This design was run with modified .lib files in place of the original ASAP7 PDK's. Gate delays, capacitances and power were changed (see the excerpt below), so these are not the results of the original ASAP7. The PDK's .lef, .gds and wire RC files are unchanged.

[src/rtl/seq_detect_param_if.sv]
// Symbol stream, pattern load and status bundle for seq_detect_param.
// master drives symbols/controls, slave is the detector.
interface seq_detect_param_if #(
  parameter int unsigned SYM_W = 2,
  parameter int unsigned DEPTH = 4,
  parameter int unsigned CNT_W = 8
) ();
  localparam int unsigned FILL_W = $clog2(DEPTH + 1);

  logic                     sym_valid;
  logic [SYM_W-1:0]         sym;
  logic                     pat_load;
  logic [SYM_W*DEPTH-1:0]   pat_in;
  logic                     overlap;
  logic                     clr_cnt;
  logic                     match;
  logic [CNT_W-1:0]         match_cnt;
  logic [FILL_W-1:0]        fill;

  modport master (
    output sym_valid, sym, pat_load, pat_in, overlap, clr_cnt,
    input  match, match_cnt, fill
  );

  modport slave (
    input  sym_valid, sym, pat_load, pat_in, overlap, clr_cnt,
    output match, match_cnt, fill
  );
endinterface

[src/rtl/seq_detect_param.sv]
// Streaming detector: compares the last DEPTH accepted symbols against a loadable
// pattern, pulses match for one cycle per hit and keeps a saturating hit count.
module seq_detect_param #(
  parameter int unsigned          SYM_W   = 2,
  parameter int unsigned          DEPTH   = 4,
  parameter int unsigned          CNT_W   = 8,
  parameter logic [SYM_W*DEPTH-1:0] PAT_RST = '0
) (
  input  logic              clk,
  input  logic              reset,
  seq_detect_param_if.slave bus
);
  localparam int unsigned HIST_W = SYM_W * DEPTH;
  localparam int unsigned FILL_W = $clog2(DEPTH + 1);
  localparam logic [FILL_W-1:0] FILL_FULL = FILL_W'(DEPTH);

  logic [HIST_W-1:0] pat_q, pat_d;
  logic [HIST_W-1:0] hist_q, hist_d;
  logic [FILL_W-1:0] fill_q, fill_d;
  logic              match_q, match_d;
  logic [CNT_W-1:0]  cnt_q, cnt_d;

  logic [HIST_W-1:0] hist_shift;
  logic [FILL_W-1:0] fill_inc;
  logic              hit;

  // Truncating the concatenation drops the oldest symbol; also covers DEPTH=1.
  assign hist_shift = HIST_W'({hist_q, bus.sym});
  assign fill_inc   = (fill_q == FILL_FULL) ? FILL_FULL : fill_q + FILL_W'(1);
  assign hit        = bus.sym_valid && !bus.pat_load &&
                      (fill_inc == FILL_FULL) && (hist_shift == pat_q);

  always_comb begin
    pat_d   = pat_q;
    hist_d  = hist_q;
    fill_d  = fill_q;
    match_d = 1'b0;
    cnt_d   = cnt_q;

    if (bus.pat_load) begin
      pat_d  = bus.pat_in;
      fill_d = '0;
    end else if (bus.sym_valid) begin
      hist_d = hist_shift;
      fill_d = fill_inc;
      if (hit) begin
        match_d = 1'b1;
        if (cnt_q != {CNT_W{1'b1}}) begin
          cnt_d = cnt_q + CNT_W'(1);
        end
        // Non-overlapping: stale history stays in hist but is ignored until refilled.
        if (!bus.overlap) begin
          fill_d = '0;
        end
      end
    end

    if (bus.clr_cnt) begin
      cnt_d = '0;
    end
  end

  always_ff @(posedge clk or negedge reset) begin
    if (!reset) begin
      pat_q   <= PAT_RST;
      hist_q  <= '0;
      fill_q  <= '0;
      match_q <= 1'b0;
      cnt_q   <= '0;
    end else begin
      pat_q   <= pat_d;
      hist_q  <= hist_d;
      fill_q  <= fill_d;
      match_q <= match_d;
      cnt_q   <= cnt_d;
    end
  end

  assign bus.match     = match_q;
  assign bus.match_cnt = cnt_q;
  assign bus.fill      = fill_q;
endmodule

[src/flat_wrapper.sv]
// flat-port wrapper written by rule: the top's interface ports become plain ports
module seq_detect_param_flat 
#(
  parameter int unsigned          SYM_W   = 2,
  parameter int unsigned          DEPTH   = 4,
  parameter int unsigned          CNT_W   = 8,
  parameter logic [SYM_W*DEPTH-1:0] PAT_RST = '0
)
  (clk, reset, bus_sym_valid, bus_sym, bus_pat_load, bus_pat_in, bus_overlap, bus_clr_cnt, bus_match, bus_match_cnt, bus_fill);
  seq_detect_param_if #(.SYM_W(SYM_W), .DEPTH(DEPTH), .CNT_W(CNT_W)) bus_i ();
  input  logic clk;
  input  logic reset;
  input wire logic [$bits(bus_i.sym_valid)-1:0] bus_sym_valid;
  input wire logic [$bits(bus_i.sym)-1:0] bus_sym;
  input wire logic [$bits(bus_i.pat_load)-1:0] bus_pat_load;
  input wire logic [$bits(bus_i.pat_in)-1:0] bus_pat_in;
  input wire logic [$bits(bus_i.overlap)-1:0] bus_overlap;
  input wire logic [$bits(bus_i.clr_cnt)-1:0] bus_clr_cnt;
  output wire logic [$bits(bus_i.match)-1:0] bus_match;
  output wire logic [$bits(bus_i.match_cnt)-1:0] bus_match_cnt;
  output wire logic [$bits(bus_i.fill)-1:0] bus_fill;
  assign bus_i.sym_valid = bus_sym_valid;
  assign bus_i.sym = bus_sym;
  assign bus_i.pat_load = bus_pat_load;
  assign bus_i.pat_in = bus_pat_in;
  assign bus_i.overlap = bus_overlap;
  assign bus_i.clr_cnt = bus_clr_cnt;
  assign bus_match = bus_i.match;
  assign bus_match_cnt = bus_i.match_cnt;
  assign bus_fill = bus_i.fill;
  seq_detect_param #(.SYM_W(SYM_W), .DEPTH(DEPTH), .CNT_W(CNT_W), .PAT_RST(PAT_RST)) u_core (.clk(clk), .reset(reset), .bus(bus_i));
endmodule
[config.mk]
export PLATFORM = asap7
export DESIGN_NAME = seq_detect_param_flat
export DESIGN_NICKNAME = d
export VERILOG_FILES = /design/src/rtl/seq_detect_param_if.sv /design/src/rtl/seq_detect_param.sv /design/src/flat_wrapper.sv
export SDC_FILE = /design/constraint.sdc
export NUM_CORES = 1
export LEC_CHECK = 0
export ABC_AREA = 1
export BC_NLDM_LIB_FILES = /design/modified/asap7sc7p5t_AO_RVT_FF_nldm_211120.lib /design/modified/asap7sc7p5t_INVBUF_RVT_FF_nldm_220122.lib /design/modified/asap7sc7p5t_OA_RVT_FF_nldm_211120.lib /design/modified/asap7sc7p5t_SIMPLE_RVT_FF_nldm_211120.lib /design/modified/asap7sc7p5t_SEQ_RVT_FF_nldm_220123.lib
export CELL_PAD_IN_SITES_DETAIL_PLACEMENT = 2
export CELL_PAD_IN_SITES_GLOBAL_PLACEMENT = 2
export CORE_UTILIZATION = 41
export CORNER = BC
export DETAILED_ROUTE_END_ITERATION = 7
export DONT_BUFFER_PORTS = 1
export GPL_TIMING_DRIVEN = 0
export PLACE_DENSITY = 0.82
export SYNTH_ARGS = -nofsm -noshare
export SYNTH_HDL_FRONTEND = slang
export SYNTH_SLANG_ARGS = --single-unit
export TNS_END_PERCENT = 50
[constraint.sdc]
# times in ps, capacitances in fF
create_clock -name clk -period 190 [get_ports clk]
set_input_delay 38 -clock clk [delete_from_list [all_inputs] [get_ports clk]]
set_output_delay 38 -clock clk [all_outputs]
set_load 5 [all_outputs]
[asap7_excerpts/config.mk]
# Excerpt of asap7/config.mk
# A value set with ?= is a default, which the design's own settings replace.
export DONT_USE_CELLS          = *x1p*_ASAP7* *xp*_ASAP7*
export DONT_USE_CELLS          += SDF* ICG*
export MIN_ROUTING_LAYER       ?= M2
export MIN_CLK_ROUTING_LAYER   ?= M4
export MAX_ROUTING_LAYER       ?= M7
[asap7_excerpts/tech.lef]
# Excerpt of asap7/lef/asap7_tech_1x_201209.lef
LAYER M2
  TYPE ROUTING ;
  DIRECTION HORIZONTAL ;
  WIDTH 0.018 ;
  PITCH 0.045 0.036 ;
END M2
LAYER M3
  TYPE ROUTING ;
  DIRECTION VERTICAL ;
  PITCH 0.036 ;
  WIDTH 0.018 ;
END M3
LAYER M4
  TYPE ROUTING ;
  DIRECTION HORIZONTAL ;
  PITCH 0.048 ;
  WIDTH 0.024 ;
END M4
LAYER M5
  TYPE ROUTING ;
  DIRECTION VERTICAL ;
  PITCH 0.048 ;
  WIDTH 0.024 ;
END M5
LAYER M6
  TYPE ROUTING ;
  DIRECTION HORIZONTAL ;
  PITCH 0.064 ;
  WIDTH 0.032 ;
END M6
LAYER M7
  TYPE ROUTING ;
  DIRECTION VERTICAL ;
  PITCH 0.064 ;
  WIDTH 0.032 ;
  TYPE ROUTING ;
  DIRECTION VERTICAL ;
END M7
# Excerpt of asap7/lef/asap7sc7p5t_28_R_1x_220121a.lef
SITE asap7sc7p5t
  CLASS CORE ;
  SIZE 0.054 BY 0.270 ;
END asap7sc7p5t
[asap7_excerpts/setRC.tcl]
# Excerpt of asap7/setRC.tcl
# Resistance in kohm and capacitance in fF, per um of wire. Final timing uses extracted values instead.
set_layer_rc -layer M2 -resistance 4.62311E-02 -capacitance 1.84542E-01
set_layer_rc -layer M3 -resistance 3.63251E-02 -capacitance 1.53955E-01
set_layer_rc -layer M4 -resistance 2.03083E-02 -capacitance 1.89434E-01
set_layer_rc -layer M5 -resistance 1.93005E-02 -capacitance 1.71593E-01
set_layer_rc -layer M6 -resistance 1.18619E-02 -capacitance 1.76146E-01
set_layer_rc -layer M7 -resistance 1.25311E-02 -capacitance 1.47030E-01
set_wire_rc -signal -resistance 3.23151E-02 -capacitance 1.73323E-01
set_wire_rc -clock -resistance 5.13971E-02 -capacitance 1.44549E-01
[asap7_excerpts/modified/cells.lib]
/* Modified .lib (not the original ASAP7 values) */
/* An excerpt, not the whole library; the values are the modified ones that the flow read. It holds,
   for a selection of cell families, the type with the most instances after synthesis of the first
   run. Some cells of the worst setup path after layout of the first run are included. Some of that
   path's arcs have their delay table, with only the index points near the path's slews and loads.
   The other tables are samples, cut to their first index points. Units and nominal conditions, the
   same in each file, are given once. Everything else is left out. */
/* /design/modified/asap7sc7p5t_AO_RVT_FF_nldm_211120.lib (modified) */
library (asap7sc7p5t_AO_RVT_FF_nldm_211120) {
  delay_model : table_lookup;
  capacitive_load_unit (1,ff);
  leakage_power_unit : "1pW";
  time_unit : "1ps";
  voltage_unit : "1V";
  input_threshold_pct_fall : 50;
  input_threshold_pct_rise : 50;
  nom_voltage : 0.77;
  output_threshold_pct_fall : 50;
  output_threshold_pct_rise : 50;
  slew_lower_threshold_pct_fall : 10;
  slew_lower_threshold_pct_rise : 10;
  slew_upper_threshold_pct_fall : 90;
  slew_upper_threshold_pct_rise : 90;
  lu_table_template (delay_template_7x7_x1) {
    variable_1 : input_net_transition;
    variable_2 : total_output_net_capacitance;
  }
  cell (AO21x1_ASAP7_75t_R) {
    area : 0.08748;
    leakage_power () {
      value : 108.26;
    }
    pin (Y) {
      direction : output;
      function : "(A1 * A2) + (B)";
      timing () {
        related_pin : "A1";
        timing_sense : positive_unate;
        timing_type : combinational;
        cell_rise (delay_template_7x7_x1) {
          index_1 ("5, 10");
          index_2 ("0.72, 1.44, 2.88");
          values ( \
            "12.9208, 15.3044, 19.5738", \
            "13.8408, 16.2283, 20.492" \
          );
        }
      }
    }
    pin (A1) {
      direction : input;
      capacitance : 0.651008;
      rise_capacitance : 0.651008;
      fall_capacitance : 0.642177;
    }
    pin (A2) {
      direction : input;
      capacitance : 0.665882;
      rise_capacitance : 0.665882;
      fall_capacitance : 0.665701;
    }
    pin (B) {
      direction : input;
      capacitance : 0.666186;
      rise_capacitance : 0.658159;
      fall_capacitance : 0.666186;
    }
  }
}
/* /design/modified/asap7sc7p5t_INVBUF_RVT_FF_nldm_220122.lib (modified) */
library (asap7sc7p5t_INVBUF_RVT_FF_nldm_211120) {
  lu_table_template (delay_template_7x7_x1) {
    variable_1 : input_net_transition;
    variable_2 : total_output_net_capacitance;
  }
  cell (BUFx2_ASAP7_75t_R) {
    area : 0.0729;
    leakage_power () {
      value : 128.728;
    }
    pin (Y) {
      direction : output;
      function : "A";
      timing () {
        related_pin : "A";
        timing_sense : positive_unate;
        timing_type : combinational;
        cell_rise (delay_template_7x7_x1) {
          index_1 ("5, 10");
          index_2 ("1.44, 2.88, 5.76");
          values ( \
            "10.908, 12.8739, 16.3599", \
            "12.2188, 14.1796, 17.6677" \
          );
        }
      }
    }
    pin (A) {
      direction : input;
      capacitance : 0.536649;
      rise_capacitance : 0.536649;
      fall_capacitance : 0.536337;
    }
  }
  cell (INVx1_ASAP7_75t_R) {
    area : 0.04374;
    leakage_power () {
      value : 28.7023;
    }
    pin (Y) {
      direction : output;
      function : "!A";
      timing () {
        related_pin : "A";
        timing_sense : negative_unate;
        timing_type : combinational;
        cell_fall (delay_template_7x7_x1) {
          index_1 ("20, 40");
          index_2 ("2.88, 5.76, 11.52");
          values ( \
            "13.2102, 19.5493, 31.6806", \
            "17.1988, 25.0699, 37.6343" \
          );
        }
      }
    }
    pin (A) {
      direction : input;
      capacitance : 0.717902;
      rise_capacitance : 0.717862;
      fall_capacitance : 0.717902;
    }
  }
}
/* /design/modified/asap7sc7p5t_OA_RVT_FF_nldm_211120.lib (modified) */
library (asap7sc7p5t_OA_RVT_FF_nldm_211120) {
  lu_table_template (delay_template_7x7_x1) {
    variable_1 : input_net_transition;
    variable_2 : total_output_net_capacitance;
  }
  cell (OAI21x1_ASAP7_75t_R) {
    area : 0.11664;
    leakage_power () {
      value : 65.018;
    }
    pin (Y) {
      direction : output;
      function : "(!A1 * !A2) + (!B)";
      timing () {
        related_pin : "A1";
        timing_sense : negative_unate;
        timing_type : combinational;
        cell_rise (delay_template_7x7_x1) {
          index_1 ("5, 10");
          index_2 ("0.72, 1.44, 2.88");
          values ( \
            "6.86169, 8.58604, 11.9223", \
            "8.21657, 9.91386, 13.2603" \
          );
        }
      }
    }
    pin (A1) {
      direction : input;
      capacitance : 1.48705;
      rise_capacitance : 1.48705;
      fall_capacitance : 1.4699;
    }
    pin (A2) {
      direction : input;
      capacitance : 1.2947;
      rise_capacitance : 1.29313;
      fall_capacitance : 1.2947;
    }
    pin (B) {
      direction : input;
      capacitance : 1.65467;
      rise_capacitance : 1.65392;
      fall_capacitance : 1.65467;
    }
  }
}
/* /design/modified/asap7sc7p5t_SIMPLE_RVT_FF_nldm_211120.lib (modified) */
library (asap7sc7p5t_SIMPLE_RVT_FF_nldm_250407) {
  lu_table_template (delay_template_7x7) {
    variable_1 : input_net_transition;
    variable_2 : total_output_net_capacitance;
  }
  power_lut_template (power_template_7x7) {
    variable_1 : input_transition_time;
    variable_2 : total_output_net_capacitance;
  }
  cell (AND3x1_ASAP7_75t_R) {
    area : 0.08748;
    cell_leakage_power : 79.9581;
    leakage_power () {
      value : 79.9581;
    }
    pin (Y) {
      direction : output;
      function : "(A * B * C)";
      timing () {
        related_pin : "A";
        timing_sense : positive_unate;
        timing_type : combinational;
        cell_rise (delay_template_7x7) {
          index_1 ("5, 10");
          index_2 ("0.72, 1.44");
          values ( \
            "11.3844, 13.2347", \
            "12.292, 14.132" \
          );
        }
      }
    }
    pin (A) {
      direction : input;
      capacitance : 0.627189;
      rise_capacitance : 0.626325;
      fall_capacitance : 0.627189;
    }
    pin (B) {
      direction : input;
      capacitance : 0.587949;
      rise_capacitance : 0.587949;
      fall_capacitance : 0.577225;
    }
    pin (C) {
      direction : input;
      capacitance : 0.6196;
      rise_capacitance : 0.6196;
      fall_capacitance : 0.608139;
    }
  }
  cell (NAND2x1_ASAP7_75t_R) {
    area : 0.08748;
    cell_leakage_power : 79.5949;
    leakage_power () {
      value : 79.5949;
    }
    pin (Y) {
      direction : output;
      function : "(!A) + (!B)";
      timing () {
        related_pin : "B";
        timing_sense : negative_unate;
        timing_type : combinational;
        cell_rise (delay_template_7x7) {
          index_1 ("5, 10, 20");
          index_2 ("0.72, 1.44");
          values ( \
            "4.11154, 5.48598", \
            "5.15055, 6.54482", \
            "6.63049, 8.4744" \
          );
        }
        cell_fall (delay_template_7x7) {
          index_1 ("20, 40, 80");
          index_2 ("0.72, 1.44");
          values ( \
            "4.96747, 6.57272", \
            "5.94914, 8.10341", \
            "6.92498, 9.70807" \
          );
        }
      }
      internal_power () {
        related_pin : "B";
        rise_power (power_template_7x7) {
          index_1 ("5, 10");
          index_2 ("0.72, 1.44, 2.88");
          values ( \
            "0.240863, 0.263341, 0.283908", \
            "0.219681, 0.239183, 0.261867" \
          );
        }
      }
    }
    pin (A) {
      direction : input;
      capacitance : 0.895553;
      rise_capacitance : 0.895553;
      fall_capacitance : 0.867607;
    }
    pin (B) {
      direction : input;
      capacitance : 0.896856;
      rise_capacitance : 0.89552;
      fall_capacitance : 0.896856;
    }
  }
  cell (NAND3x1_ASAP7_75t_R) {
    area : 0.16038;
    pin (Y) {
      direction : output;
      function : "(!A) + (!B) + (!C)";
      timing () {
        related_pin : "C";
        timing_sense : negative_unate;
        timing_type : combinational;
        cell_rise (delay_template_7x7) {
          index_1 ("20, 40, 80");
          index_2 ("1.44, 2.88");
          values ( \
            "11.8683, 14.5122", \
            "15.8275, 18.9529", \
            "21.6591, 25.6876" \
          );
        }
      }
    }
    pin (A) {
      direction : input;
      capacitance : 1.17916;
      rise_capacitance : 1.1755;
      fall_capacitance : 1.17916;
    }
    pin (B) {
      direction : input;
      capacitance : 1.14703;
      rise_capacitance : 1.14703;
      fall_capacitance : 1.10978;
    }
    pin (C) {
      direction : input;
      capacitance : 1.10673;
      rise_capacitance : 1.10673;
      fall_capacitance : 1.06548;
    }
  }
  cell (NAND3x2_ASAP7_75t_R) {
    area : 0.2916;
    pin (Y) {
      direction : output;
      function : "(!A) + (!B) + (!C)";
      timing () {
        related_pin : "C";
        timing_sense : negative_unate;
        timing_type : combinational;
        cell_fall (delay_template_7x7) {
          index_1 ("10, 20, 40");
          index_2 ("5.76, 11.52");
          values ( \
            "8.11912, 11.9221", \
            "8.99078, 12.8831", \
            "10.1294, 14.3334" \
          );
        }
      }
    }
    pin (A) {
      direction : input;
      capacitance : 2.39961;
      rise_capacitance : 2.3912;
      fall_capacitance : 2.39961;
    }
    pin (B) {
      direction : input;
      capacitance : 2.34138;
      rise_capacitance : 2.34138;
      fall_capacitance : 2.26687;
    }
    pin (C) {
      direction : input;
      capacitance : 2.17236;
      rise_capacitance : 2.17236;
      fall_capacitance : 2.09162;
    }
  }
  cell (NOR2x1_ASAP7_75t_R) {
    area : 0.08748;
    cell_leakage_power : 62.8459;
    leakage_power () {
      value : 62.8459;
    }
    pin (Y) {
      direction : output;
      function : "(!A * !B)";
      internal_power () {
        related_pin : "B";
        rise_power (power_template_7x7) {
          index_1 ("5, 10, 20");
          index_2 ("0.72, 1.44, 2.88");
          values ( \
            "0.70516, 0.721456, 0.734563", \
            "0.687042, 0.700556, 0.718366", \
            "0.68384, 0.690697, 0.702055" \
          );
        }
      }
    }
    pin (A) {
      direction : input;
      capacitance : 1.34001;
      rise_capacitance : 1.29488;
      fall_capacitance : 1.34001;
    }
    pin (B) {
      direction : input;
      capacitance : 1.35815;
      rise_capacitance : 1.35815;
      fall_capacitance : 1.35574;
    }
  }
  cell (NOR2x2_ASAP7_75t_R) {
    area : 0.1458;
    pin (Y) {
      direction : output;
      function : "(!A * !B)";
      timing () {
        related_pin : "A";
        timing_sense : negative_unate;
        timing_type : combinational;
        cell_rise (delay_template_7x7) {
          index_1 ("10, 20");
          index_2 ("1.44, 2.88, 5.76");
          values ( \
            "6.10394, 7.62037, 10.4992", \
            "7.28336, 9.09728, 12.2922" \
          );
        }
      }
    }
    pin (A) {
      direction : input;
      capacitance : 2.59322;
      rise_capacitance : 2.5077;
      fall_capacitance : 2.59322;
    }
    pin (B) {
      direction : input;
      capacitance : 2.73869;
      rise_capacitance : 2.73869;
      fall_capacitance : 2.7335;
    }
  }
  cell (OR2x2_ASAP7_75t_R) {
    area : 0.08748;
    cell_leakage_power : 150.587;
    leakage_power () {
      value : 150.587;
    }
    pin (Y) {
      direction : output;
      function : "(A) + (B)";
      timing () {
        related_pin : "A";
        timing_sense : positive_unate;
        timing_type : combinational;
        cell_rise (delay_template_7x7) {
          index_1 ("5, 10, 20");
          index_2 ("1.44, 2.88, 5.76");
          values ( \
            "11.2841, 13.1448, 16.425", \
            "12.5171, 14.3729, 17.6592", \
            "14.8409, 16.6967, 19.9742" \
          );
        }
      }
    }
    pin (A) {
      direction : input;
      capacitance : 0.48226;
      rise_capacitance : 0.471669;
      fall_capacitance : 0.48226;
    }
    pin (B) {
      direction : input;
      capacitance : 0.480515;
      rise_capacitance : 0.480515;
      fall_capacitance : 0.480036;
    }
  }
  cell (TIEHIx1_ASAP7_75t_R) {
    area : 0.04374;
    cell_leakage_power : 1.04646;
    leakage_power () {
      value : 1.04646;
    }
    pin (H) {
      direction : output;
      function : "1";
    }
  }
  cell (XNOR2x2_ASAP7_75t_R) {
    area : 0.16038;
    cell_leakage_power : 194.5;
    leakage_power () {
      value : 194.5;
    }
    pin (Y) {
      direction : output;
      function : "(A * B) + (!A * !B)";
      timing () {
        related_pin : "A";
        timing_sense : non_unate;
        timing_type : combinational;
        cell_rise (delay_template_7x7) {
          index_1 ("5, 10");
          index_2 ("1.44, 2.88");
          values ( \
            "16.5882, 18.4022", \
            "17.5126, 19.3308" \
          );
        }
      }
    }
    pin (A) {
      direction : input;
      capacitance : 1.19046;
      rise_capacitance : 1.18341;
      fall_capacitance : 1.19046;
    }
    pin (B) {
      direction : input;
      capacitance : 1.11577;
      rise_capacitance : 1.11577;
      fall_capacitance : 1.01004;
    }
  }
}
/* /design/modified/asap7sc7p5t_SEQ_RVT_FF_nldm_220123.lib (modified) */
library (asap7sc7p5t_SEQ_RVT_FF_nldm_220123) {
  lu_table_template (delay_template_7x7) {
    variable_1 : input_net_transition;
    variable_2 : total_output_net_capacitance;
  }
  power_lut_template (passive_power_template_7x1) {
    variable_1 : input_transition_time;
  }
  cell (DFFASRHQNx1_ASAP7_75t_R) {
    area : 0.37908;
    leakage_power () {
      value : 143.003;
    }
    pin (QN) {
      direction : output;
      function : "IQN";
      timing () {
        related_pin : "CLK";
        timing_sense : non_unate;
        timing_type : rising_edge;
        cell_rise (delay_template_7x7) {
          index_1 ("10, 20, 40");
          index_2 ("2.88, 5.76");
          values ( \
            "48.3117, 58.0845", \
            "51.0465, 60.8223", \
            "55.0141, 64.7892" \
          );
        }
      }
    }
    pin (CLK) {
      direction : input;
      capacitance : 0.518247;
      rise_capacitance : 0.518247;
      fall_capacitance : 0.518047;
      internal_power () {
        when : "(!D * !RESETN * !SETN * !QN)";
        rise_power (passive_power_template_7x1) {
          index_1 ("5, 10");
          values ( \
            "0.38133, 0.375812" \
          );
        }
      }
    }
    pin (D) {
      direction : input;
      capacitance : 0.642132;
      rise_capacitance : 0.642132;
      fall_capacitance : 0.639126;
    }
    pin (RESETN) {
      direction : input;
      capacitance : 0.826996;
      rise_capacitance : 0.826996;
      fall_capacitance : 0.824312;
    }
    pin (SETN) {
      direction : input;
      capacitance : 1.19939;
      rise_capacitance : 1.19697;
      fall_capacitance : 1.19939;
    }
    ff (IQN,IQNN) {
      clear : "!SETN";
      clocked_on : "CLK";
      next_state : "!D";
      preset : "!RESETN";
    }
  }
}
# results with the modified .lib
; The excerpt's cells in the synthesized netlist of the first run
[synth_cell_usage]
columns = cell_type, n, total_area_um2
row1 = NAND2x1, 41, 3.587
row2 = INVx1, 27, 1.181
row3 = DFFASRHQNx1, 26, 9.856
row4 = NOR2x1, 17, 1.487
row5 = NAND3x1, 13, 2.085
row6 = AO21x1, 11, 0.962
row7 = XNOR2x2, 6, 0.962
row8 = OAI21x1, 5, 0.583
row9 = AND3x1, 4, 0.350
row10 = BUFx2, 4, 0.292
row11 = NAND3x2, 3, 0.875
row12 = NOR2x2, 2, 0.292
row13 = OR2x2, 1, 0.087
row14 = TIEHIx1, 1, 0.044
row15 = other types (12), 22, 2.508
row16 = total, 183, 25.150

; Slew, load and delay along the final worst setup path of the first run
; Extracted parasitics: loads include the wires, and delays are computed at the effective capacitance, not at the whole load.
[layout_path_start]
path_kind = reg2reg
launch_clock_arrival_ps = 31.9
[layout_arcs]
columns = cell_type, arc, edges, wire_delay_in_ps, in_slew_ps, fanout, load_fF, arc_delay_ps, t_out_ps
row1 = DFFASRHQNx1, CLK -> QN, rise -> rise, 0.0, 28.4, 4, 4.53, 58.1, 90.0
row2 = INVx1, A -> Y, rise -> fall, 0.2, 38.7, 3, 6.88, 26.8, 117.1
row3 = NAND3x1, C -> Y, fall -> rise, 0.4, 38.4, 1, 2.60, 17.9, 135.4
row4 = NAND3x2, A -> Y, rise -> fall, 0.2, 20.1, 2, 3.49, 7.3, 142.9
row5 = NOR2x2, A -> Y, fall -> rise, 0.4, 10.6, 3, 4.44, 9.1, 152.4
row6 = NAND3x2, C -> Y, rise -> fall, 0.6, 13.7, 8, 11.47, 11.5, 164.4
row7 = NAND2x2, B -> Y, fall -> rise, 1.7, 22.6, 7, 7.46, 13.2, 179.4
row8 = NAND2x1, B -> Y, rise -> fall, 0.8, 21.3, 1, 1.01, 5.7, 185.8
row9 = NAND2x1, B -> Y, fall -> rise, 0.1, 7.2, 1, 1.12, 5.3, 191.2
[layout_path_end]
arrival_time_ps = 191.4
required_ps = 209.7
slack_ps = 18.3

# results with the modified .lib
==> summary.txt, run 1 <==
Status -> complete, no violations
Max Cap Violations -> 0
Post-CTS Hold Fix Bufs -> 2
Ys async rst share -> 1.000
Synth top area share -> 0.3919
Family with the most delay on the worst path -> simple AND/OR/NAND/NOR gates
Post-cts sizing count -> 0
Initial Util -> 0.4278
Cell taking the most area after synthesis -> DFFASRHQNx1
Wirelength per Cell -> 1.702 µm
Post-detail-place hpwl -> 374.4 µm
Total area of sequential cells -> 9.856 µm²
Routability cong. -> 0.5394
Largest net degree at the start of global routing -> 27
H-tree depth -> 1
Largest cells by area after synthesis -> DFFASRHQNx1 39%, NAND2x1 14%, NAND3x1 8.3%
Distinct cells, synth -> 26
Critical Path Sink Type -> flop
M4 WL post-DR -> 29 µm
Top Layer Used -> M5
Post-CTS setup buffer count -> 0
Levels on crit path -> 8
Final Skew -> 2.958 ps
# fillers -> 392
First-pass GRT wire length -> 790 µm
Ratio of cells with drive above 1 in the final layout -> 0.1852
Layout area overhead -> 13.33%
Final Hold Vio Count -> 0
Slew Viols, Final -> 0
GRT Overall Usage -> 0.06262
Slowest cell on crit path -> DFFASRHQNx1
Total gr overflow -> 0
Slowest cell delay on critical path -> 58 ps
FF-to-FF path depth -> 8
Num rows -> 28
VDD IR-drop max -> 2935 µV
Lkg Pwr -> 14.24 nW
Crit Path Class -> reg2reg
M2 WL -> 183 µm
Fmax -> 5.824 GHz
Main synth FF type -> DFFASRHQNx1
Full die area -> 96.67 µm²
CTS tree -> built
Routed Antenna Nets -> 0
Critical Path, Cell by Cell -> INVx1, NAND3x1, NAND3x2, NOR2x2, NAND3x2, NAND2x2, NAND2x1, NAND2x1
Seq cells post-synth -> 26
RSZ-0062 raised after global routing -> false
CTS clock-pin slew for the worst setup and hold paths -> 28 ps
FF-to-FF setup slack -> 18 ps
Die height -> 9.832 µm
# nets final -> 233
Arr. time, crit path -> 191 ps
Syn Area/Cell -> 0.1374 µm²
Post-Syn Area -> 25.15 µm²
M3 wire length -> 231 µm
Crit Path Max Fanout -> 8
Crit. Startpoint -> u_core.bus.fill[0]
Final setup fails -> 0
Ports -> 28
Root Driver -> BUFx2
Placed cells -> 264
Buf/Inv on CP -> 1
Crit path time final -> 171.7 ps
RR Endpoint -> u_core.bus.match_cnt[3]
WL final -> 463 µm
Skew-Pair Late Insertion Delay -> 32 ps
Vias -> 1,533
Vias per cell -> 5.636
PD cells -> 16,030 nW/µm²
FF-to-FF Start -> u_core.bus.fill[0]
Slew HR -> 0.7683
Die extent in x -> 9.832 µm
Period utilisation layout -> 0.9037
TritonCTS Sinks -> 26
Core Area -> 58.79 µm²
Req. time, crit path -> 210 ps
Startpoint Class -> flop
Port buffer count -> 0
Vias in the first global route -> 1,631
Initial DRT Pass Iterations -> 3
Setup TNS -> 0 ps
Post-Layout Cell Count -> 272
ANT cells -> 0
Max Buffers Root-to-Sink -> 2
Syn Inst Count -> 183
Slew of the pin with the lowest slew margin -> 74.15 ps
Synth warn -> 1
Initial DRC Count -> 52
Multi-input logic area -> 13.33 µm²
Post-synthesis sequential area ratio -> 0.3919
CTS buffer count -> 3
Post-route DRC -> 0
Hold crit path type -> in2reg
Worst setup endpoint -> u_core.bus.match_cnt[3]
[final cells by class]
type	instances	share of cell area
tie cells	26	0.03990
repair buffers	4	0.01023
inverters	32	0.05217
flip-flops and latches	26	0.3458
well taps	56	0.05729
multi-input cells	119	0.4675
clock buffers	4	0.01176
plain buffers	5	0.01535
[synth_stat cells, drive strengths merged, types with 4 or more instances]
library cell,count
NAND2,43
OAI21,5
XNOR2,6
AND3,4
BUF,5
NAND3,16
AO21,11
NOR2,19
OA21,4
DFFASRHQN,26
INV,32
[metrics by stage]
| step | cell area, µm² | hold WS [ps] | total power [W] | worst slack [ps] | utilization |
|---|---|---|---|---|---|
| after detailed placement | 27.88 | 21.53 | 0.0003509 | 23.45 | 0.4742 |
| after global routing | 28.50 | 0.4693 | 0.0004746 | 10.98 | 0.4849 |
| final | 28.50 | 2.929 | 0.0004568 | 18.29 | 0.4849 |
| after global placement | 27.88 | 21.53 | 0.0003473 | 26.58 | 0.4742 |
| after CTS | 28.36 | 0.06812 | 0.0004600 | 18.51 | 0.4824 |
| after floorplan | 26.24 | 20.93 | 0.0003392 | 35.88 | - |
[cell usage in the layout (no fill, tap or decap), drive strengths merged, types with 5 or more instances in the layout]
| master | n |
|---|---|
| NAND2 | 43 |
| INV | 32 |
| DFFASRHQN | 26 |
| TIEHI | 26 |
| NOR2 | 19 |
| NAND3 | 16 |
| BUF | 13 |
| AO21 | 11 |
| XNOR2 | 6 |
| OAI21 | 5 |
[how the worst min path moves through the flow]
stage / endpoint / depth (start not counted) / startpoint / slack (ps)
floorplan: u_core.bus.fill[0] / 0 / reset / 21
global placement: u_core.bus.match_cnt[4] / 0 / reset / 22
detailed placement: u_core.bus.match_cnt[5] / 0 / reset / 22
CTS: u_core.hist_q[1] / 2 / bus_sym[1] / 0.07
global route: u_core.pat_q[6] / 1 / bus_pat_in[6] / 0.5
finish: u_core.pat_q[6] / 1 / bus_pat_in[6] / 3
[worst reg2reg max path, delay by kind of cell, from the launching register on]
| kind | cells | stage delay, ps |
|---|---|---|
| buffers and inverters | 1 | 27 |
| flip-flops | 1 | 58 |
| AND/OR/NAND/NOR | 7 | 74 |
[kinds of logic after synthesis]
kind of cell / count (synthesis) / synth area share
DFF: 26 / 0.3919
and+or+nand+nor: 88 / 0.3838
other: 1 / 0.001739
buffers and inverters: 37 / 0.07652
xor gates and xnor gates: 8 / 0.05101
AOI/OAI and AO/OA: 23 / 0.09507
[state kept, by name, indices dropped and copies added (netlist names)]
name                  cells
u_core.hist_q             6
u_core.bus.fill           3
u_core.bus.match          1
u_core.bus.match_cnt      8
u_core.pat_q              8
[power by group]
group	internal, W	switching (W)
Sequential	0.000192	0.0000211
Combinational	0.0000624	0.0000753
Clock	0.0000406	0.0000650
[layer usage]
metal / GRT usage / vias to the layer above
M1: - / 598
M2: 0.1396 / 851
M3: 0.1275 / 65
M4: 0.01706 / 19
M5: 0.02082 / 0
M6: 0 / 0
M7: 0 / -
Note: power is estimated with default switching activity, not from simulation.
==> run 2: changes to the inputs <==
- ABC_AREA: 1 -> default
- CORE_UTILIZATION: 41 -> 42
# results with the modified .lib
==> summary.txt, run 2 <==
Syn Area/Cell -> 0.1525 µm² (was 0.1374 µm²)
Ys async rst share -> 1.000 (unchanged)
Final Hold Vio Count -> 0 (unchanged)
Cell taking the most area after synthesis -> DFFASRHQNx1 (unchanged)
Vias per cell -> 5.982 (was 5.636)
Period utilisation layout -> 0.9720 (was 0.9037)
Wirelength per Cell -> 1.896 µm (was 1.702 µm)
GRT Overall Usage -> 0.06775 (was 0.06262)
Ratio of cells with drive above 1 in the final layout -> 0.2632 (was 0.1852)
Slew HR -> 0.7150 (was 0.7683)
Setup TNS -> 0 ps (unchanged)
Status -> complete, no violations (unchanged)
VDD IR-drop max -> 3630 µV (was 2935 µV)
Seq cells post-synth -> 26 (unchanged)
Max Cap Violations -> 0 (unchanged)
Routability cong. -> 0.4956 (was 0.5394)
Commonest non-fill, non-tap cells in the layout -> 26 x DFFASRHQNx1, 26 x TIEHIx1, 15 x INVx1, 12 x AO21x1, 12 x NOR2x1 (was 41 x NAND2x1, 27 x INVx1, 26 x DFFASRHQNx1, 26 x TIEHIx1, 17 x NOR2x1)
Hold Path Origin -> bus_pat_in[6] (unchanged)
RR Endpoint -> u_core.bus.match_cnt[0] (was u_core.bus.match_cnt[3])
Distinct cells, synth -> 29 (was 26)
Core Area -> 46.66 µm² (was 58.79 µm²)
Post-Syn Area -> 20.44 µm² (was 25.15 µm²)
Arr. time, crit path -> 207 ps (was 191 ps)
Main synth FF type -> DFFASRHQNx1 (unchanged)
Num rows -> 25 (was 28)
Worst Hold Depth -> 1 (unchanged)
Slew Viols, Final -> 0 (unchanged)
TritonCTS Sinks -> 26 (unchanged)
Largest net degree at the start of global routing -> 27 (unchanged)
Post-detail-place hpwl -> 323.8 µm (was 374.4 µm)
Ports -> 28 (unchanged)
Syn Inst Count -> 134 (was 183)
First-pass GRT wire length -> 665 µm (was 790 µm)
Slew of the pin with the lowest slew margin -> 91.21 ps (was 74.15 ps)
Crit path time final -> 184.7 ps (was 171.7 ps)
Root Driver -> BUFx2 (unchanged)
# nets final -> 188 (was 233)
Most frequent cell after synthesis -> DFFASRHQNx1 (was NAND2x1)
FF-to-FF path depth -> 6 (was 8)
FF-to-FF setup slack -> 5 ps (was 18 ps)
WL final -> 419 µm (was 463 µm)
Port buffer count -> 0 (unchanged)
H-tree depth -> 1 (unchanged)
Vias -> 1,322 (was 1,533)
CTS tree -> built (unchanged)
Die height -> 8.976 µm (was 9.832 µm)
Max Buffers Root-to-Sink -> 2 (unchanged)
Synth top area share -> 0.4822 (was 0.3919)
CTS buffer count -> 3 (unchanged)
Initial Util -> 0.4381 (was 0.4278)
Die extent in x -> 8.976 µm (was 9.832 µm)
Skew-Pair Late Insertion Delay -> 32 ps (about the same)
Hold WS -> 2.837 ps (was 2.929 ps)
CTS clock-pin slew for the worst setup and hold paths -> 29 ps (was 28 ps)
Lkg Pwr -> 12.84 nW (was 14.24 nW)
ANT cells -> 0 (unchanged)
FF-to-FF Start -> u_core.bus.match_cnt[2] (was u_core.bus.fill[0])
Vias in the first global route -> 1,344 (was 1,631)
Startpoint Class -> flop (unchanged)
PD cells -> 16,930 nW/µm² (was 16,030 nW/µm²)
Initial DRC Count -> 14 (was 52)
Post-synth top cells -> 26 x DFFASRHQNx1, 15 x INVx1, 12 x AO21x1, 12 x NOR2x1, 8 x XNOR2x2 (was 41 x NAND2x1, 27 x INVx1, 26 x DFFASRHQNx1)
Total gr overflow -> 0 (unchanged)
Layout area overhead -> 17.62% (was 13.33%)
Critical Path Sink Type -> flop (unchanged)
Synth warn -> 1 (unchanged)
Crit Path Max Fanout -> 9 (was 8)
Full die area -> 80.57 µm² (was 96.67 µm²)
Hold path endpoint -> u_core.pat_q[6] (unchanged)
Crit Path Class -> reg2reg (unchanged)
Final setup fails -> 0 (unchanged)
Req. time, crit path -> 212 ps (was 210 ps)
Final Skew -> 3.717 ps (was 2.958 ps)
Routed Antenna Nets -> 0 (unchanged)
Post-route DRC -> 0 (unchanged)
Largest cells by area after synthesis -> DFFASRHQNx1 48%, XNOR2x2 6.3%, AO21x1 5.1% (was DFFASRHQNx1 39%, NAND2x1 14%, NAND3x1 8.3%)
Initial DRT Pass Iterations -> 2 (was 3)
Post-synthesis sequential area ratio -> 0.4822 (was 0.3919)
Hold crit path type -> in2reg (unchanged)
RSZ-0062 raised after global routing -> false (unchanged)
Fmax -> 5.415 GHz (was 5.824 GHz)
-- run 2: cell types whose count changed after synthesis, sizes merged, moves of 3 or more --
cell / delta
NAND2: -39
INV: -15
NAND3: -15
NOR2: -7
OR3: +7
AND4: +5
AOI21: +5
AOI211: +3
OAI21: -3
-- run 2: final cells by class --
cell class | instances | area, µm²
Clock buffer | 4 | 0.3353
Multi-Input combinational cell | 84 | 9.244
Timing Repair Buffer | 8 | 0.7144
Inverter | 17 | 0.7727
Tap cell | 50 | 1.458
Buffer | 6 | 0.5249
Fill cell | 301 | 22.61
Tie cell | 26 | 1.137
Sequential cell | 26 | 9.856
-- run 2: repair_timing --
item,4_1_cts,5_1_grt
endpoints found under the setup margin,5,6
hold endpoints to repair,26,0
resized for setup,0,1
setup buffers,5,2
pin swaps,0,2
hold buffers,1,0
-- run 2: worst max path at each step --
stage                            start                      end  cells past startpoint
6_report       u_core.bus.match_cnt[2]  u_core.bus.match_cnt[0]                      6
5_1_grt             u_core.bus.fill[0]  u_core.bus.match_cnt[7]                      8
4_1_cts        u_core.bus.match_cnt[2]  u_core.bus.match_cnt[0]                      6
3_5_place_dp        u_core.bus.fill[0]  u_core.bus.match_cnt[4]                      6
3_3_place_gp        u_core.bus.fill[0]  u_core.bus.match_cnt[4]                      6
2_1_floorplan       u_core.bus.fill[0]  u_core.bus.match_cnt[4]                      6
-- run 2: critical path, cell delays in order, from the launching register on --
cell         delay (ps)
DFFASRHQNx1          54
OR4x2                30
OR3x1                22
OR3x1                18
AND5x2               20
XNOR2x2              19
AND2x2               10
-- run 2: power by group --
part | internal [W] | switching (W)
combinational | 0.0000550 | 0.0000453
sequential | 0.000185 | 0.0000168
clock | 0.0000406 | 0.0000643
-- run 2: routing by layer --
layer / up-vias / wire length (µm) / track usage
M7: - / 0 / 0
M6: 0 / 0 / 0
M5: 0 / 11 / 0.01648
M4: 16 / 33 / 0.02623
M3: 54 / 217 / 0.1453
M2: 756 / 158 / 0.1401
M1: 496 / - / -
-- run 2: through the flow --
stage / power (W) / util / cell area (µm²) / std cells / setup WS, ps
final: 0.0004070 / 0.5153 / 24.04 / 221 / 5.325
after detailed placement: 0.0002995 / 0.4928 / 22.99 / 209 / -8.443
after CTS: 0.0004083 / 0.5109 / 23.84 / 219 / 2.555
after global routing: 0.0004199 / 0.5153 / 24.04 / 221 / 0.1080
after global placement: 0.0002975 / 0.4928 / 22.99 / 209 / -6.167
after floorplan: 0.0002911 / - / 21.53 / 159 / 1.718
-- run 2: logic make-up after synthesis --
family	synth area share
compound gates	0.1519
xor+xnor	0.07846
buf+inv	0.06348
flops	0.4822
other cells	0.002140
simple gates	0.2218
==> run 3: changes to the inputs <==
- REMOVE_ABC_BUFFERS: default -> 1
- clock period: 190 -> 205 ps (I/O delays scaled with it)
# results with the modified .lib
==> summary.txt, run 3 (synthesis results as in run 2) <==
Placed cells -> 203 (was 209)
Port buffer count -> 0 (unchanged)
Die extent in x -> 8.976 µm (unchanged)
Total gr overflow -> 0 (unchanged)
Startpoint Class -> flop (unchanged)
Family with the most delay on the worst path -> simple AND/OR/NAND/NOR gates (unchanged)
First-pass GRT wire length -> 612 µm (was 665 µm)
Largest net degree at the start of global routing -> 27 (unchanged)
Slew HR -> 0.7726 (was 0.7150)
Lkg Pwr -> 10.80 nW (was 12.84 nW)
PD cells -> 15,160 nW/µm² (was 16,930 nW/µm²)
Ports -> 28 (unchanged)
Top Layer Used -> M5 (unchanged)
Routed Antenna Nets -> 0 (unchanged)
CTS buffer count -> 3 (unchanged)
FF-to-FF Start -> u_core.bus.fill[0] (was u_core.bus.match_cnt[2])
Arr. time, crit path -> 220 ps (was 207 ps)
Final instance area -> 22.92 µm² (was 24.04 µm²)
Hold crit path type -> in2reg (unchanged)
P_sw -> 0.0001052 W (was 0.0001264 W)
Vias per cell -> 6.000 (was 5.982)
Req. time, crit path -> 224 ps (was 212 ps)
Routability cong. -> 0.5376 (was 0.4956)
Initial DRT Pass Iterations -> 2 (unchanged)
Switching Fraction -> 0.3027 (was 0.3105)
Vias -> 1,254 (was 1,322)
Full die area -> 80.57 µm² (unchanged)
Critical Path Sink Type -> flop (unchanged)
WL final -> 380 µm (was 419 µm)
Die height -> 8.976 µm (unchanged)
Post-Layout Cell Count -> 209 (was 221)
Vias in the first global route -> 1,288 (was 1,344)
Final setup fails -> 0 (unchanged)
Max Buffers Root-to-Sink -> 2 (unchanged)
Crit Path Max Fanout -> 9 (unchanged)
Cell mode on critical path -> AO21x1 (was OR3x1)
Post-detail-place hpwl -> 294.1 µm (was 323.8 µm)
H-tree depth -> 1 (unchanged)
P_int -> 0.0002423 W (was 0.0002806 W)
Max Cap Violations -> 0 (unchanged)
Crit Path Class -> reg2reg (unchanged)
Buf/Inv on CP -> 1 (was 0)
Levels on crit path -> 6 (unchanged)
M3 wire length -> 181 µm (was 217 µm)
TritonCTS Sinks -> 26 (unchanged)
ANT cells -> 0 (unchanged)
Hold Path Origin -> bus_pat_load (was bus_pat_in[6])
Sequential share of power -> 0.541 (was 0.496)
Ratio of cells with drive above 1 in the final layout -> 0.2075 (was 0.2632)
# fillers -> 293 (was 301)
Layout area overhead -> 12.13% (was 17.62%)
Status -> complete, no violations (unchanged)
VDD IR-drop max -> 3114 µV (was 3630 µV)
CTS tree -> built (unchanged)
Initial Util -> 0.4381 (unchanged)
Post-route DRC -> 0 (unchanged)
Comb power frac -> 0.234 (was 0.246)
Commonest non-fill, non-tap cells in the layout -> 26 x DFFASRHQNx1, 26 x TIEHIx1, 15 x INVx1, 12 x AO21x1, 12 x NOR2x1 (unchanged)
Final Skew -> 3.553 ps (was 3.717 ps)
Skew-Pair Late Insertion Delay -> 31 ps (was 32 ps)
FF-to-FF setup slack -> 4 ps (was 5 ps)
Slew Viols, Final -> 0 (unchanged)
Final Hold Vio Count -> 0 (unchanged)
# nets final -> 177 (was 188)
RSZ-0062 raised after global routing -> false (unchanged)
Slowest cell on crit path -> DFFASRHQNx1 (unchanged)
Slowest cell delay on critical path -> 59 ps (was 54 ps)
Root Driver -> BUFx2 (unchanged)
Slew of the pin with the lowest slew margin -> 72.78 ps (was 91.21 ps)
FF-to-FF path depth -> 6 (unchanged)
Critical Path, Cell by Cell -> INVx2, AO21x1, AND5x1, AND5x2, AO21x1, AND3x1 (was OR4x2, OR3x1, OR3x1, AND5x2, XNOR2x2, AND2x2)
Crit path time final -> 201.3 ps (was 184.7 ps)
Core Area -> 46.66 µm² (unchanged)
Hold path endpoint -> u_core.bus.fill[0] (was u_core.pat_q[6])
M2 WL -> 141 µm (was 158 µm)
Area post-placement -> 22.47 µm² (was 22.99 µm²)
Worst Hold Depth -> 1 (unchanged)
Fmax -> 4.967 GHz (was 5.415 GHz)
Wirelength per Cell -> 1.818 µm (was 1.896 µm)
Period utilisation layout -> 0.9822 (was 0.9720)
Clock power frac -> 0.225 (was 0.258)
Setup TNS -> 0 ps (unchanged)
RR Endpoint -> u_core.bus.match_cnt[4] (was u_core.bus.match_cnt[0])
CTS clock-pin slew for the worst setup and hold paths -> 26 ps (was 29 ps)
GRT Overall Usage -> 0.06087 (was 0.06775)
M4 WL post-DR -> 40 µm (was 33 µm)
Num rows -> 25 (unchanged)
Initial DRC Count -> 23 (was 14)
Post-cts sizing count -> 0 (unchanged)
[run 3: changes by cell type in the layout (fill, tap and decap cells not counted), sizes merged]
cell | previous run | this run
BUF | 18 | 6
[run 3: layout make-up]
cell class,instances,area (µm²),share of cell area
multi-input combinational,84,9.244,0.4033
clock buffer,3,0.2187,0.009542
tie,26,1.137,0.04962
tap,50,1.458,0.06361
sequential,26,9.856,0.4300
inverter,17,0.7727,0.03371
timing repair buffer,3,0.2333,0.01018
[run 3: what timing repair did]
item | CTS | global route
hold buffers | 1 | 1
setup buffers | 0 | 1
endpoints found under the hold margin | 26 | 2
setup endpoints to repair | 0 | 5
[run 3: routing by layer]
| metal | track usage | up-vias |
|---|---|---|
| M1 | - | 473 |
| M7 | 0 | - |
| M6 | 0 | 0 |
| M5 | 0.02308 | 0 |
| M4 | 0.02833 | 20 |
| M2 | 0.1249 | 688 |
| M3 | 0.1219 | 73 |
[run 3: power groups by stage]
stage	sequential [W]	combinational (W)	clock [W]
5_1_grt	0.000189	0.0000847	0.0000848
2_1_floorplan	0.000191	0.0000707	0
4_1_cts	0.000189	0.0000794	0.0000799
3_3_place_gp	0.000193	0.0000743	0
3_5_place_dp	0.000193	0.0000750	0
6_report	0.000188	0.0000813	0.0000782
[run 3: stage by stage]
step / hold slack [ps] / power (W) / setup slack, ps / utilization
6_report: 4.186 / 0.0003475 / 3.656 / 0.4913
4_1_cts: 0.2084 / 0.0003479 / 0.2692 / 0.4878
2_1_floorplan: 23.93 / 0.0002621 / 16.68 / -
3_3_place_gp: 24.60 / 0.0002670 / 8.094 / 0.4816
3_5_place_dp: 24.62 / 0.0002685 / 4.545 / 0.4816
5_1_grt: 1.277 / 0.0003586 / 0.6559 / 0.4913
[run 3: worst max path at each step]
stage                     slack (ps)                 endpoint                from
after global routing             0.7  u_core.bus.match_cnt[4]  u_core.bus.fill[0]
after global placement             8  u_core.bus.match_cnt[4]  u_core.bus.fill[0]
after detailed placement           5  u_core.bus.match_cnt[4]  u_core.bus.fill[0]
after CTS                        0.3  u_core.bus.match_cnt[4]  u_core.bus.fill[0]
after floorplan                   17  u_core.bus.match_cnt[4]  u_core.bus.fill[0]
final                              4  u_core.bus.match_cnt[4]  u_core.bus.fill[0]
